`config.mk`:
```
export PLATFORM = asap7
export DESIGN_NAME = slot_payout_judge_flat
export DESIGN_NICKNAME = d
export VERILOG_FILES = /design/src/rtl/slot_payout_judge_pkg.sv /design/src/rtl/slot_payout_judge_if.sv /design/src/rtl/slot_payout_judge_credit_bcd_conv.sv /design/src/rtl/slot_payout_judge.sv /design/src/flat_wrapper.sv
export SDC_FILE = /design/constraint.sdc
export NUM_CORES = 1
export LEC_CHECK = 0
export ABC_AREA = 0
export BUFFER_PORTS_ARGS = -buffer_cell BUFx2_ASAP7_75t_R
export CAP_MARGIN = 20
export CORE_MARGIN = 1.5
export CORE_UTILIZATION = 30
export CORNER = WC
export CTS_CLUSTER_DIAMETER = 30
export DETAILED_ROUTE_END_ITERATION = 10
export PLACE_DENSITY = 0.53
export SETUP_SLACK_MARGIN = 2.0
export SYNTH_ARGS = -nofsm -noshare
export SYNTH_HDL_FRONTEND = slang
export SYNTH_SLANG_ARGS = --single-unit
```
`constraint.sdc`:
```
# times in ps, capacitances in fF
create_clock -name CLK -period 1220 [get_ports CLK]
set_clock_uncertainty 5 [all_clocks]
set_input_delay 61 -clock CLK [delete_from_list [all_inputs] [get_ports CLK]]
set_output_delay 61 -clock CLK [all_outputs]
set_load 2 [all_outputs]
```
`src/rtl/slot_payout_judge_pkg.sv`:
```
// Shared definitions for the slot payout judge: FSM states, win classes,
// the credit ceiling and the reel classifier.
package slot_payout_judge_pkg;

  typedef enum logic [2:0] {
    ST_IDLE   = 3'd0,
    ST_SPIN   = 3'd1,
    ST_SETTLE = 3'd2,
    ST_JUDGE  = 3'd3,
    ST_PAY    = 3'd4
  } state_t;

  localparam logic [1:0] WIN_NONE    = 2'd0;
  localparam logic [1:0] WIN_PAIR    = 2'd1;
  localparam logic [1:0] WIN_TRIPLE  = 2'd2;
  localparam logic [1:0] WIN_JACKPOT = 2'd3;

  localparam int MAX_CREDIT = 99;

  // A non-BCD digit on any reel voids the game, even if the other two match.
  function automatic logic [1:0] classify(input logic [3:0] a, input logic [3:0] b,
                                          input logic [3:0] c);
    if (a > 4'd9 || b > 4'd9 || c > 4'd9) return WIN_NONE;
    if (a == b && b == c) return (a == 4'd7) ? WIN_JACKPOT : WIN_TRIPLE;
    if (a == b || b == c || a == c) return WIN_PAIR;
    return WIN_NONE;
  endfunction

endpackage

```
`src/rtl/slot_payout_judge_if.sv`:
```
// Player/reel side bus of the payout judge, plus the FSM state for observers.
interface slot_payout_judge_if;
  import slot_payout_judge_pkg::*;

  // coin_pulse and start_req are single-cycle strobes with no back-pressure;
  // result_valid is a one-cycle strobe, and win_class/payout stay stable from
  // it until the next accepted start.
  logic       coin_pulse;
  logic       start_req;
  logic       reel_stop;
  logic [3:0] reel1;
  logic [3:0] reel2;
  logic [3:0] reel3;
  logic       spin_req;
  logic [6:0] credit;
  logic [7:0] credit_bcd;
  logic [1:0] win_class;
  logic       result_valid;
  logic [6:0] payout;
  logic       busy;
  state_t     state_dbg;

  modport master (
    output coin_pulse, start_req, reel_stop, reel1, reel2, reel3,
    input  spin_req, credit, credit_bcd, win_class, result_valid, payout, busy, state_dbg
  );

  modport slave (
    input  coin_pulse, start_req, reel_stop, reel1, reel2, reel3,
    output spin_req, credit, credit_bcd, win_class, result_valid, payout, busy, state_dbg
  );
endinterface

```
`src/rtl/slot_payout_judge_credit_bcd_conv.sv`:
```
// Binary credit to two BCD digits; inputs never exceed 99 so two digits suffice.
module slot_payout_judge_credit_bcd_conv (
  input  logic [6:0] bin,
  output logic [7:0] bcd
);
  always_comb begin
    bcd = {4'(bin / 7'd10), 4'(bin % 7'd10)};
  end
endmodule

```
`src/rtl/slot_payout_judge.sv`:
```
// Credit owner and game judge: takes coins, charges bets, waits for the reels,
// classifies the result and pays winnings into credit one coin per tick.
module slot_payout_judge
  import slot_payout_judge_pkg::*;
#(
  parameter int BET         = 1,
  parameter int SETTLE_CYC  = 16,
  parameter int PAY_TICK    = 1000000,
  parameter int PAY_JACKPOT = 50,
  parameter int PAY_TRIPLE  = 10,
  parameter int PAY_PAIR    = 2
) (
  input logic               CLK,
  input logic               RST,
  slot_payout_judge_if.slave bus
);

  localparam int SW = $clog2(SETTLE_CYC + 1);
  localparam int TW = $clog2(PAY_TICK + 1);
  localparam logic [7:0] MAX8 = 8'(MAX_CREDIT);

  state_t        state, state_nxt;
  logic          reel_stop_q;
  logic          spin_q;
  logic          result_valid_q;
  logic [6:0]    credit_q;
  logic [7:0]    bcd_q;
  logic [7:0]    bcd_c;
  logic [1:0]    win_q;
  logic [6:0]    payout_q;
  logic [6:0]    pending_q;
  logic [SW-1:0] settle_q;
  logic [TW-1:0] tick_q;

  logic          start_ok;
  logic          rise;
  logic          pay_tick;
  logic [1:0]    judge_class;
  logic [6:0]    judge_pay;
  logic [7:0]    credit_sum;
  logic [6:0]    credit_nxt;

  assign start_ok    = (state == ST_IDLE) && bus.start_req && (credit_q >= 7'(BET));
  assign rise        = bus.reel_stop && !reel_stop_q;
  assign pay_tick    = (state == ST_PAY) && (tick_q == TW'(PAY_TICK - 1));
  assign judge_class = classify(bus.reel1, bus.reel2, bus.reel3);

  always_comb begin
    judge_pay = 7'd0;
    case (judge_class)
      WIN_JACKPOT: judge_pay = 7'(PAY_JACKPOT);
      WIN_TRIPLE:  judge_pay = 7'(PAY_TRIPLE);
      WIN_PAIR:    judge_pay = 7'(PAY_PAIR);
      default:     judge_pay = 7'd0;
    endcase
  end

  // Coin, pay tick and bet combine in one 8-bit sum before the clamp; the bet
  // is only taken when credit covers it, so the sum cannot go negative.
  always_comb begin
    credit_sum = {1'b0, credit_q} + {7'd0, bus.coin_pulse} + {7'd0, pay_tick}
                 - (start_ok ? 8'(BET) : 8'd0);
    credit_nxt = (credit_sum > MAX8) ? 7'(MAX_CREDIT) : credit_sum[6:0];
  end

  always_comb begin
    state_nxt = state;
    case (state)
      ST_IDLE:   if (start_ok) state_nxt = ST_SPIN;
      ST_SPIN:   if (rise) state_nxt = ST_SETTLE;
      ST_SETTLE: begin
        if (!bus.reel_stop)          state_nxt = ST_SPIN;
        else if (settle_q == '0)     state_nxt = ST_JUDGE;
      end
      ST_JUDGE:  state_nxt = (judge_pay != 7'd0) ? ST_PAY : ST_IDLE;
      ST_PAY: begin
        // Reaching the ceiling forfeits whatever is still pending.
        if (credit_nxt == 7'(MAX_CREDIT) || (pay_tick && pending_q == 7'd1))
          state_nxt = ST_IDLE;
      end
      default:   state_nxt = ST_IDLE;
    endcase
  end

  slot_payout_judge_credit_bcd_conv u_bcd (
    .bin (credit_q),
    .bcd (bcd_c)
  );

  always_ff @(posedge CLK or posedge RST) begin
    if (RST) begin
      state          <= ST_IDLE;
      reel_stop_q    <= 1'b0;
      spin_q         <= 1'b0;
      result_valid_q <= 1'b0;
      credit_q       <= 7'd0;
      bcd_q          <= 8'h00;
      win_q          <= WIN_NONE;
      payout_q       <= 7'd0;
      pending_q      <= 7'd0;
      settle_q       <= '0;
      tick_q         <= '0;
    end else begin
      state          <= state_nxt;
      reel_stop_q    <= bus.reel_stop;
      credit_q       <= credit_nxt;
      bcd_q          <= bcd_c;
      result_valid_q <= (state == ST_JUDGE);

      if (start_ok) begin
        spin_q   <= 1'b1;
        win_q    <= WIN_NONE;
        payout_q <= 7'd0;
      end

      if (state == ST_SPIN && rise) begin
        spin_q   <= 1'b0;
        settle_q <= SW'(SETTLE_CYC - 1);
      end

      if (state == ST_SETTLE && settle_q != '0) settle_q <= settle_q - 1'b1;

      if (state == ST_JUDGE) begin
        win_q     <= judge_class;
        payout_q  <= judge_pay;
        pending_q <= judge_pay;
        tick_q    <= '0;
      end

      if (state == ST_PAY) begin
        tick_q <= pay_tick ? '0 : tick_q + 1'b1;
        if (state_nxt == ST_IDLE) pending_q <= 7'd0;
        else if (pay_tick)        pending_q <= pending_q - 7'd1;
      end
    end
  end

  assign bus.spin_req     = spin_q;
  assign bus.credit       = credit_q;
  assign bus.credit_bcd   = bcd_q;
  assign bus.win_class    = win_q;
  assign bus.result_valid = result_valid_q;
  assign bus.payout       = payout_q;
  assign bus.busy         = (state != ST_IDLE);
  assign bus.state_dbg    = state;

endmodule

```
`src/flat_wrapper.sv`:
```
// flat-port wrapper written by rule: the top's interface ports become plain ports
module slot_payout_judge_flat import slot_payout_judge_pkg::*;
#(
  parameter int BET         = 1,
  parameter int SETTLE_CYC  = 16,
  parameter int PAY_TICK    = 1000000,
  parameter int PAY_JACKPOT = 50,
  parameter int PAY_TRIPLE  = 10,
  parameter int PAY_PAIR    = 2
)
  (CLK, RST, bus_coin_pulse, bus_start_req, bus_reel_stop, bus_reel1, bus_reel2, bus_reel3, bus_spin_req, bus_credit, bus_credit_bcd, bus_win_class, bus_result_valid, bus_payout, bus_busy, bus_state_dbg);
  slot_payout_judge_if bus_i ();
  input logic CLK;
  input logic RST;
  input wire logic [$bits(bus_i.coin_pulse)-1:0] bus_coin_pulse;
  input wire logic [$bits(bus_i.start_req)-1:0] bus_start_req;
  input wire logic [$bits(bus_i.reel_stop)-1:0] bus_reel_stop;
  input wire logic [$bits(bus_i.reel1)-1:0] bus_reel1;
  input wire logic [$bits(bus_i.reel2)-1:0] bus_reel2;
  input wire logic [$bits(bus_i.reel3)-1:0] bus_reel3;
  output wire logic [$bits(bus_i.spin_req)-1:0] bus_spin_req;
  output wire logic [$bits(bus_i.credit)-1:0] bus_credit;
  output wire logic [$bits(bus_i.credit_bcd)-1:0] bus_credit_bcd;
  output wire logic [$bits(bus_i.win_class)-1:0] bus_win_class;
  output wire logic [$bits(bus_i.result_valid)-1:0] bus_result_valid;
  output wire logic [$bits(bus_i.payout)-1:0] bus_payout;
  output wire logic [$bits(bus_i.busy)-1:0] bus_busy;
  output wire logic [$bits(bus_i.state_dbg)-1:0] bus_state_dbg;
  assign bus_i.coin_pulse = bus_coin_pulse;
  assign bus_i.start_req = bus_start_req;
  assign bus_i.reel_stop = bus_reel_stop;
  assign bus_i.reel1 = bus_reel1;
  assign bus_i.reel2 = bus_reel2;
  assign bus_i.reel3 = bus_reel3;
  assign bus_spin_req = bus_i.spin_req;
  assign bus_credit = bus_i.credit;
  assign bus_credit_bcd = bus_i.credit_bcd;
  assign bus_win_class = bus_i.win_class;
  assign bus_result_valid = bus_i.result_valid;
  assign bus_payout = bus_i.payout;
  assign bus_busy = bus_i.busy;
  assign bus_state_dbg = bus_i.state_dbg;
  slot_payout_judge #(.BET(BET), .SETTLE_CYC(SETTLE_CYC), .PAY_TICK(PAY_TICK), .PAY_JACKPOT(PAY_JACKPOT), .PAY_TRIPLE(PAY_TRIPLE), .PAY_PAIR(PAY_PAIR)) u_core (.CLK(CLK), .RST(RST), .bus(bus_i));
endmodule
```
==> results of run 1 <==
==> cell families (layout without fill, tap and decap cells) <==
| family | Yosys count | in the layout | share of synthesized area, % |
|---|---|---|---|
| buffers and inverters | 82 | 125 | 7.850 |
| flip-flops | 58 | 58 | 39.07 |
| AO/OA/AOI/OAI | 116 | 116 | 22.64 |
| other | 2 | 61 | 0.1554 |
| adder cells (fa/ha/maj) | 2 | 2 | 0.7254 |
| AND/OR/NAND/NOR | 131 | 131 | 21.87 |
| XOR/XNOR | 27 | 27 | 7.694 |
==> worst min-delay path: stages <==
cell and delay [ps]:
BUFx2 23, BUFx2 32, BUFx2 29
==> metrics by stage <==
step / hold slack (ps) / worst slack (ps) / power [W]
3_3_place_gp: 70.76 / 142.9 / 0.0001691
4_1_cts: 19.94 / 119.6 / 0.0002128
3_5_place_dp: 71.09 / 124.6 / 0.0001699
2_1_floorplan: 37.14 / 136.7 / 0.0001524
5_1_grt: 19.04 / 76.60 / 0.0002201
6_report: 24.48 / 116.1 / 0.0002114
==> worst max path at each step <==
stage	from	end	slack, ps	depth (start not counted)
after floorplan	u_core.tick_q[0]	u_core.pending_q[6]	137	19
after global placement	u_core.tick_q[0]	u_core.pending_q[6]	143	16
after detailed placement	u_core.tick_q[0]	u_core.pending_q[6]	125	16
after CTS	u_core.tick_q[0]	u_core.pending_q[6]	120	16
after global routing	u_core.tick_q[0]	u_core.pending_q[6]	77	16
final	u_core.tick_q[0]	u_core.pending_q[6]	116	16
==> metal layers <==
metal / up-vias / wire length, um / GRT usage [%]
M1: 1566 / - / -
M2: 2283 / 450 / 11.00
M3: 159 / 578 / 10.12
M4: 32 / 94 / 2.071
M5: 0 / 26 / 1.509
M6: 0 / 0 / 0
M7: - / 0 / 0
==> sequential cells by signal, indices dropped and copies added, names as in the netlist <==
name and count:
u_core.tick_q 20, u_core.bus.state_dbg 3, u_core.bus.credit 7, u_core.pending_q 7
u_core.settle_q 5, u_core.bus.spin_req 1, u_core.bus.credit_bcd 8, u_core.bus.payout 3
u_core.reel_stop_q 1, u_core.bus.win_class 2, u_core.bus.result_valid 1
==> area by class of cell <==
class | count | area (sq um) | area share (%)
multi-input combinational | 276 | 29.79 | 45.20
sequential | 58 | 21.99 | 33.36
timing repair buffer | 53 | 3.864 | 5.863
tap | 100 | 2.916 | 4.425
tie | 61 | 2.668 | 4.049
inverter | 56 | 2.479 | 3.761
clock buffer | 15 | 2.114 | 3.208
clock inverter | 1 | 0.08748 | 0.1327
==> power breakdown <==
group          switching [W]  internal [W]
combinational      0.0000575     0.0000553
sequential        0.00000816     0.0000471
clock              0.0000165     0.0000262
total              0.0000821      0.000129
==> layout by cell type (no fill, tap or decap), types with 16 or more instances in the layout <==
master / Yosys / final
AO21x1: 43 / 43
OR3x1: 23 / 23
OA21x2: 20 / 20
NAND2x1: 20 / 20
XNOR2x2: 27 / 27
TIEHIx1: 1 / 58
NOR2x1: 19 / 19
INVx1: 56 / 55
DFFASRHQNx1: 58 / 58
BUFx2: 25 / 53
OAI21x1: 16 / 16
==> reports/metrics.yaml, run 1 <==
run_status:
  status: "finished clean"
timing:
  rsz0062_at_grt: "false"
  hold_viol: 0
  drv_slew: 0
  tightest_slew_ps: 188.1
  setup_tns_ps: 0
  finalWorstPathRequiredPeriod_ps: 1104
  setup_violations: 0
  fin_crit_sh_pct: 90.49
  relSlewSlack_pct: 41.23
  clock.fmax_ghz: 0.9058
drt:
  drcViolationCount: 0
  wl_per_cell_um: 1.853
  wl_um: 1149
  drt_first_pass_iters: 4
  via_count: 4040
  dr.first_iter.drc_count: 39
  ant_nets: 0
  vias_per_cell: 6.516
run:
  drv_cap: 0
clock_tree:
  postCtsSetupBuffers: 0
  cts_buffer_depth: 2
  clock_sinks: 58
  tritoncts: "built"
  clk_pin_slew_worst_paths_ps: 31
  numCtsBuffers: 9
  cts_hold_buf: 3
  cts_resized: 0
  worstSkewPairLatency_ps: 92
  clockRootBuffer: "BUFx4"
  cts_max_level: 3
placement:
  portBuffers: 43
  place_area_sq_um: 63.48
  gp_congestion: 0.5425
  dp_cells: 601
  dpl.hpwl_um: 841.8
logic_synthesis:
  synth_area_sq_um: 56.28
  synth_area_leaders: "DFFASRHQNx1 39%, XNOR2x2 7.7%, AO21x1 6.7%"
  synth.distinct_cells: 37
  async_flop_share_pct: 100.0
  synth.avg_cell_area_sq_um: 0.1346
  synth_top_area_share_pct: 39.07
  yosysSeqAreaShare_pct: 39.07
  synth_warnings: 1
  synthTopCellsByCount: "58 x DFFASRHQNx1, 56 x INVx1, 43 x AO21x1"
  syn_inst: 418
  yosys_register_bits: 58
  yosysMostFrequentCell: "DFFASRHQNx1"
  ys.flop_type: "DFFASRHQNx1"
  yosys.area.top_type: "DFFASRHQNx1"
grt:
  grt_max_degree: 35
  grt_pass1_vias: 3767
  grt_pass1_wl_um: 1858
  grt.overflow.total: 0
  grtUsageTotal_pct: 5.068
worst_setup_path:
  crit_path_top_delay_cell: "DFFASRHQNx1"
  reg2reg_to: "u_core.pending_q[6]"
  worst_setup_path_start_kind: "flip-flop"
  criticalPathCategory: "flip-flop to flip-flop"
  path_cells: "OR4x2 -> NOR3x1 -> NAND2x1 -> OR5x1 -> NOR2x1 -> NOR2x1 -> FAx1 -> INVx1 -> FAx1 -> AND5x1 -> AO21x1 -> XNOR2x2 -> AO221x1 -> OA211x2 -> OR4x1 -> AO32x1"
  r2r_setup_slack_ps: 116
  slowest_delay_ps: 132
  worstPathBufferInverterCount: 1
  arrival_ps: 1184
  endpoint_kind: "flip-flop"
  r2r-start: "u_core.tick_q[0]"
  r2r_cells: 16
  crit_family: "simple AND/OR/NAND/NOR gates"
  cp_max_fo: 8
  worstPathRequired_ps: 1300
cells_and_area:
  final_area_sq_um: 65.90
  syn_to_final_growth_pct: 17.10
  fin_util_pct: 35.73
  drive_above_1_share_pct: 30.19
  n_antenna_cell: 0
  nets: 534
  instances_no_fill: 620
  fillers: 913
floorplan:
  rows: 50
  ios: 47
  fp.dieW_um: 16.70
  die_y_um: 16.70
  core_area_sq_um: 184.4
  initial_core_util_pct: 30.51
  die-area_sq_um: 278.8
power_and_ir_drop:
  vdd_ir_drop_max_uv: 930.8
  power_density_nw_per_um2: 3208
  power.static_leakage_nw: 667.3
worst_hold_path:
  hold_end: "u_core.reel_stop_q"
  whs_path_depth: 3
  min_from: "bus_reel_stop"
  hold_class: "input pin to flip-flop"
(Power assumes the default switching activity.)
==> inputs of run 2 (changes only) <==
--- a/config.mk
+++ b/config.mk
@@ -11,6 +11,7 @@
 export CORE_MARGIN = 1.5
 export CORE_UTILIZATION = 30
 export CORNER = WC
+export CTS_BUF_LIST = BUFx2_ASAP7_75t_R
 export CTS_CLUSTER_DIAMETER = 30
 export DETAILED_ROUTE_END_ITERATION = 10
 export PLACE_DENSITY = 0.53
==> run 2 against run 1 <==
  * Core utilization decreased by 0.60 points
  * Final cell count stayed put
  * Non-clock buffer count stayed put
==> reports/metrics.yaml, run 2 (synthesis gave the netlist of run 1 again) <==
worst_setup_path:
  worst_setup_path_start_kind: "flip-flop"
  worstPathRequired_ps: 1309
  endpoint_kind: "flip-flop"
  path_cells: "OR4x2 -> NOR3x1 -> NAND2x1 -> OR5x1 -> NOR2x1 -> NOR2x1 -> FAx1 -> INVx1 -> FAx1 -> AND5x1 -> AO21x1 -> XNOR2x2 -> AO221x1 -> OA211x2 -> OR4x1 -> AO32x1"
  r2r_cells: 16
  criticalPathCategory: "flip-flop to flip-flop"
  r2r_setup_slack_ps: 112
  arrival_ps: 1197
  reg2reg_to: "u_core.pending_q[6]"
  cp_max_fo: 8
  crit_path_top_delay_cell: "DFFASRHQNx1"
  slowest_delay_ps: 138
  r2r-start: "u_core.tick_q[0]"
grt:
  grt_pass1_wl_um: 1857
  grt.overflow.total: 0
  grtUsageTotal_pct: 5.053
  grt_max_degree: 35
  grt_pass1_vias: 3762
run:
  drv_cap: 0
power_and_ir_drop:
  power.share.combinational_pct: 59.0
  power.internal_w: 0.0001094
  power.static_leakage_nw: 640.7
  switching_share_pct: 42.79
  p_switching_w: 0.00008228
  power_frac_clock_pct: 12.3
  power_frac_seq_pct: 28.7
  power_density_nw_per_um2: 2967
  vdd_ir_drop_max_uv: 897.1
drt:
  ant_nets: 0
  wl_per_cell_um: 1.845
  dr.first_iter.drc_count: 48
  wl_um: 1144
  drt_first_pass_iters: 6
  vias_per_cell: 6.560
  via_count: 4067
  drcViolationCount: 0
timing:
  hold_viol: 0
  setup_violations: 0
  rsz0062_at_grt: "false"
  fin_crit_sh_pct: 90.79
  tightest_slew_ps: 188.0
  drv_slew: 0
  relSlewSlack_pct: 41.26
  hold_slack_ps: 13.19
  clock.fmax_ghz: 0.9028
  finalWorstPathRequiredPeriod_ps: 1108
  setup_tns_ps: 0
clock_tree:
  clk_pin_slew_worst_paths_ps: 51
  worstSkewPairLatency_ps: 98
  clockRootBuffer: "BUFx2"
  cts_buffer_depth: 2
  tritoncts: "built"
  numCtsBuffers: 9
  clock_sinks: 58
  cts_resized: 0
  cts_max_level: 3
floorplan:
  die_y_um: 16.70
  initial_core_util_pct: 30.51
  fp.dieW_um: 16.70
  rows: 50
  core_area_sq_um: 184.4
  ios: 47
  die-area_sq_um: 278.8
cells_and_area:
  mostFrequentLayoutCells: "62 x BUFx2, 58 x DFFASRHQNx1, 58 x TIEHIx1"
  mostFrequentLayoutCell: "BUFx2"
  drive_above_1_share_pct: 30.19
  regMostFlops: "u_core.tick_q"
  fin_util_pct: 35.13
  multi_input_area_sq_um: 29.79
  fillers: 920
  n_antenna_cell: 0
  nets: 534
  syn_to_final_growth_pct: 15.13
  register_area_sq_um: 21.99
  largest_reg_flops: 20
worst_hold_path:
  hold_class: "input pin to async pin"
placement:
  dpl.hpwl_um: 841.8
  portBuffers: 43
  gp_congestion: 0.5425
run_status:
  status: "finished clean"
==> run 2: worst max-delay path by stage <==
stage | from | end | depth (start not counted)
floorplan | u_core.tick_q[0] | u_core.pending_q[6] | 19
global placement | u_core.tick_q[0] | u_core.pending_q[6] | 16
detailed placement | u_core.tick_q[0] | u_core.pending_q[6] | 16
CTS | u_core.tick_q[0] | u_core.pending_q[6] | 16
global route | u_core.tick_q[0] | u_core.pending_q[6] | 16
finish | u_core.tick_q[0] | u_core.pending_q[6] | 16
==> run 2: layer usage <==
metal	wire length, um	vias up	part of all wire, %	track usage, %
M1	-	1566	-	-
M2	450	2282	39	11.11
M3	572	189	50	10.12
M4	99	30	8.7	2.294
M5	21	0	1.8	1.078
M6	0	0	0	0
M7	0	-	0	0
==> run 2: layout make-up <==
cell class	count	area share, %
flip-flops and latches	58	33.93
repair buffers	53	5.963
inverters	56	3.825
well taps	100	4.500
clock buffers	9	1.013
clock inverters	7	0.6751
multi-input cells	276	45.97
tie cells	61	4.118
==> run 2: worst max-delay path: cells and delay by family (launching register included) <==
family	cells	cell delay, ps
xor+xnor	1	60
fa+ha+maj	2	146
flops	1	138
buf+inv	1	54
compound gates	4	200
simple gates	8	495
==> run 2: power by group through the flow <==
stage,Sequential (W),Clock (W),Combinational (W)
after floorplan,0.0000537,0,0.0000987
after global placement,0.0000563,0,0.000113
after detailed placement,0.0000562,0,0.000114
after CTS,0.0000552,0.0000245,0.000114
after global routing,0.0000559,0.0000260,0.000119
final,0.0000552,0.0000237,0.000113
==> run 2: stage by stage <==
step | instances | area [sq um] | setup WS, ps | power [W]
floorplan | 477 | 58.86 | 136.7 | 0.0001524
global placement | 601 | 63.48 | 142.9 | 0.0001691
detailed placement | 601 | 63.48 | 124.6 | 0.0001699
CTS | 620 | 64.79 | 116.1 | 0.0001936
global route | 620 | 64.79 | 72.14 | 0.0002010
finish | 620 | 64.79 | 112.3 | 0.0001923
==> run 2: timing repair <==
item,CTS,global route
endpoints found under the hold margin,35,0
setup buffers,0,0
hold buffers,3,0
==> inputs of run 3 (changes only) <==
--- a/config.mk
+++ b/config.mk
@@ -6,7 +6,7 @@
 export NUM_CORES = 1
 export LEC_CHECK = 0
 export ABC_AREA = 0
-export BUFFER_PORTS_ARGS = -buffer_cell BUFx2_ASAP7_75t_R
+export ABC_CLOCK_PERIOD_IN_PS = 1220
 export CAP_MARGIN = 20
 export CORE_MARGIN = 1.5
 export CORE_UTILIZATION = 30
@@ -14,7 +14,8 @@
 export CTS_BUF_LIST = BUFx2_ASAP7_75t_R
 export CTS_CLUSTER_DIAMETER = 30
 export DETAILED_ROUTE_END_ITERATION = 10
-export PLACE_DENSITY = 0.53
+export DONT_BUFFER_PORTS = 1
+export PLACE_DENSITY = 0.51
 export SETUP_SLACK_MARGIN = 2.0
 export SYNTH_ARGS = -nofsm -noshare
 export SYNTH_HDL_FRONTEND = slang
==> run 3 against run 2 <==
  * Sequential cell count unchanged
  * Register-to-register slack hardly changed
  * Clock power about the same
  * Critical endpoint unchanged
==> reports/metrics.yaml, run 3 (synthesis gave the netlist of run 1 again) <==
power_and_ir_drop:
  power_density_nw_per_um2: 2967
  switching_share_pct: 43.63
  vdd_ir_drop_max_uv: 693.1
  power.internal_w: 0.0001035
  power_frac_clock_pct: 13.0
  power_frac_seq_pct: 30.4
  power.static_leakage_nw: 597.8
  power.share.combinational_pct: 56.6
  p_switching_w: 0.00008057
drt:
  wl_per_cell_um: 2.015
  drt_first_pass_iters: 4
  drt-m2-wl_um: 472
  vias_per_cell: 6.742
  ant_nets: 0
  drcViolationCount: 0
  wl_um: 1179
  via_count: 3944
  m3WireLength_um: 546
  wl_m4_um: 134
  dr.first_iter.drc_count: 98
worst_setup_path:
  cp_max_fo: 8
  worstPathRequired_ps: 1308
  worst_setup_path_start_kind: "flip-flop"
  r2r_cells: 16
  r2r-start: "u_core.tick_q[0]"
  reg2reg_to: "u_core.pending_q[6]"
  criticalPathCategory: "flip-flop to flip-flop"
  arrival_ps: 1197
  r2r_setup_slack_ps: 111
  endpoint_kind: "flip-flop"
clock_tree:
  cts_resized: 0
  clk_pin_slew_worst_paths_ps: 50
  postCtsSetupBuffers: 0
  cts_max_level: 3
  clock_sinks: 58
  clockRootBuffer: "BUFx2"
  worstSkewPairLatency_ps: 100
  numCtsBuffers: 9
  cts_buffer_depth: 2
  tritoncts: "built"
  cts_hold_buf: 7
timing:
  clock.fmax_ghz: 0.9016
  drv_slew: 0
  rsz0062_at_grt: "false"
  fin_crit_sh_pct: 90.91
  finalWorstSetupSlack_ps: 110.9
  finalWorstPathRequiredPeriod_ps: 1109
  tightest_slew_ps: 203.5
  setup_tns_ps: 0
  setup_violations: 0
  relSlewSlack_pct: 36.41
  hold_viol: 0
grt:
  grt_pass1_vias: 3698
  grt_pass1_wl_um: 1875
  grt.overflow.total: 0
  grtUsageTotal_pct: 5.158
  grt_max_degree: 30
floorplan:
  die_y_um: 16.70
  initial_core_util_pct: 30.51
  rows: 50
  ios: 47
  core_area_sq_um: 184.4
  fp.dieW_um: 16.70
  die-area_sq_um: 278.8
run:
  drv_cap: 0
cells_and_area:
  fillers: 912
  n_antenna_cell: 0
  mostFrequentLayoutCells: "58 x DFFASRHQNx1, 58 x TIEHIx1, 55 x INVx1"
  syn_to_final_growth_pct: 10.62
  nets: 499
  instances_no_fill: 585
  regMostFlops: "u_core.tick_q"
  drive_above_1_share_pct: 25.15
  largest_reg_flops: 20
placement:
  portBuffers: 0
  dp_cells: 557
  pre_cts_slack_ps: 126.4
  gp_congestion: 0.5332
  dpl.hpwl_um: 849.4
worst_hold_path:
  whs_path_depth: 3
  min_from: "bus_reel3[3]"
  hold_class: "input pin to flip-flop"
  hold_end: "u_core.bus.win_class[1]"
run_status:
  status: "finished clean"
## run 3: cell count changes in the layout (fill, tap and decap cells not counted), sizes merged
cell / before / now
BUF: 62 / 27
## run 3: cell type report
class	instances	area (sq um)	share of cell area, %
inverters	56	2.479	3.981
multi-input cells	276	29.79	47.85
clock inverters	7	0.4520	0.7260
clock buffers	9	0.6561	1.054
repair buffers	18	1.312	2.108
well taps	100	2.916	4.684
tie cells	61	2.668	4.286
flip-flops and latches	58	21.99	35.32
## run 3: power by group through the flow
stage / clock, W / combinational (W) / sequential (W)
3_3_place_gp: 0 / 0.000104 / 0.0000573
3_5_place_dp: 0 / 0.000104 / 0.0000574
4_1_cts: 0.0000251 / 0.000105 / 0.0000563
6_report: 0.0000240 / 0.000104 / 0.0000562
5_1_grt: 0.0000266 / 0.000110 / 0.0000570
2_1_floorplan: 0 / 0.0000987 / 0.0000537
## run 3: how the worst max path moves through the flow
stage	start	endpoint	slack, ps	cells after the start
floorplan	u_core.tick_q[0]	u_core.pending_q[6]	137	19
global placement	u_core.tick_q[0]	u_core.pending_q[6]	143	16
detailed placement	u_core.tick_q[0]	u_core.pending_q[6]	126	16
CTS	u_core.tick_q[0]	u_core.pending_q[6]	112	16
global route	u_core.tick_q[0]	u_core.pending_q[6]	68	16
finish	u_core.tick_q[0]	u_core.pending_q[6]	111	16
## run 3: routing by layer
metal	global-route usage [%]	up-vias	share of wire, %
M2	11.83	2201	40
M3	9.334	216	46
M5	1.293	0	2.1
M4	2.906	31	11
M6	0	0	0
M7	0	-	0
M1	-	1496	-
## run 3: stage by stage
stage                     area (sq um)  utilization [%]  hold WS [ps]  total power [W]
after floorplan                  58.86                -         37.14        0.0001524
after global routing             62.26            33.75        0.3402        0.0001938
final                            62.26            33.75         9.110        0.0001847
after global placement           60.27            32.68         37.44        0.0001611
after detailed placement         60.27            32.68         37.45        0.0001617
after CTS                        61.89            33.56         1.269        0.0001861
## run 3: worst max-delay path, cell delays in order (launching register included)
cell         delay [ps]
DFFASRHQNx1         139
OR4x2                95
NOR3x1               34
NAND2x1              26
OR5x1                84
NOR2x1               56
NOR2x1               38
FAx1                 43
INVx1                54
FAx1                100
AND5x1               83
AO21x1               29
XNOR2x2              59
AO221x1              55
OA211x2              57
OR4x1                84
AO32x1               59
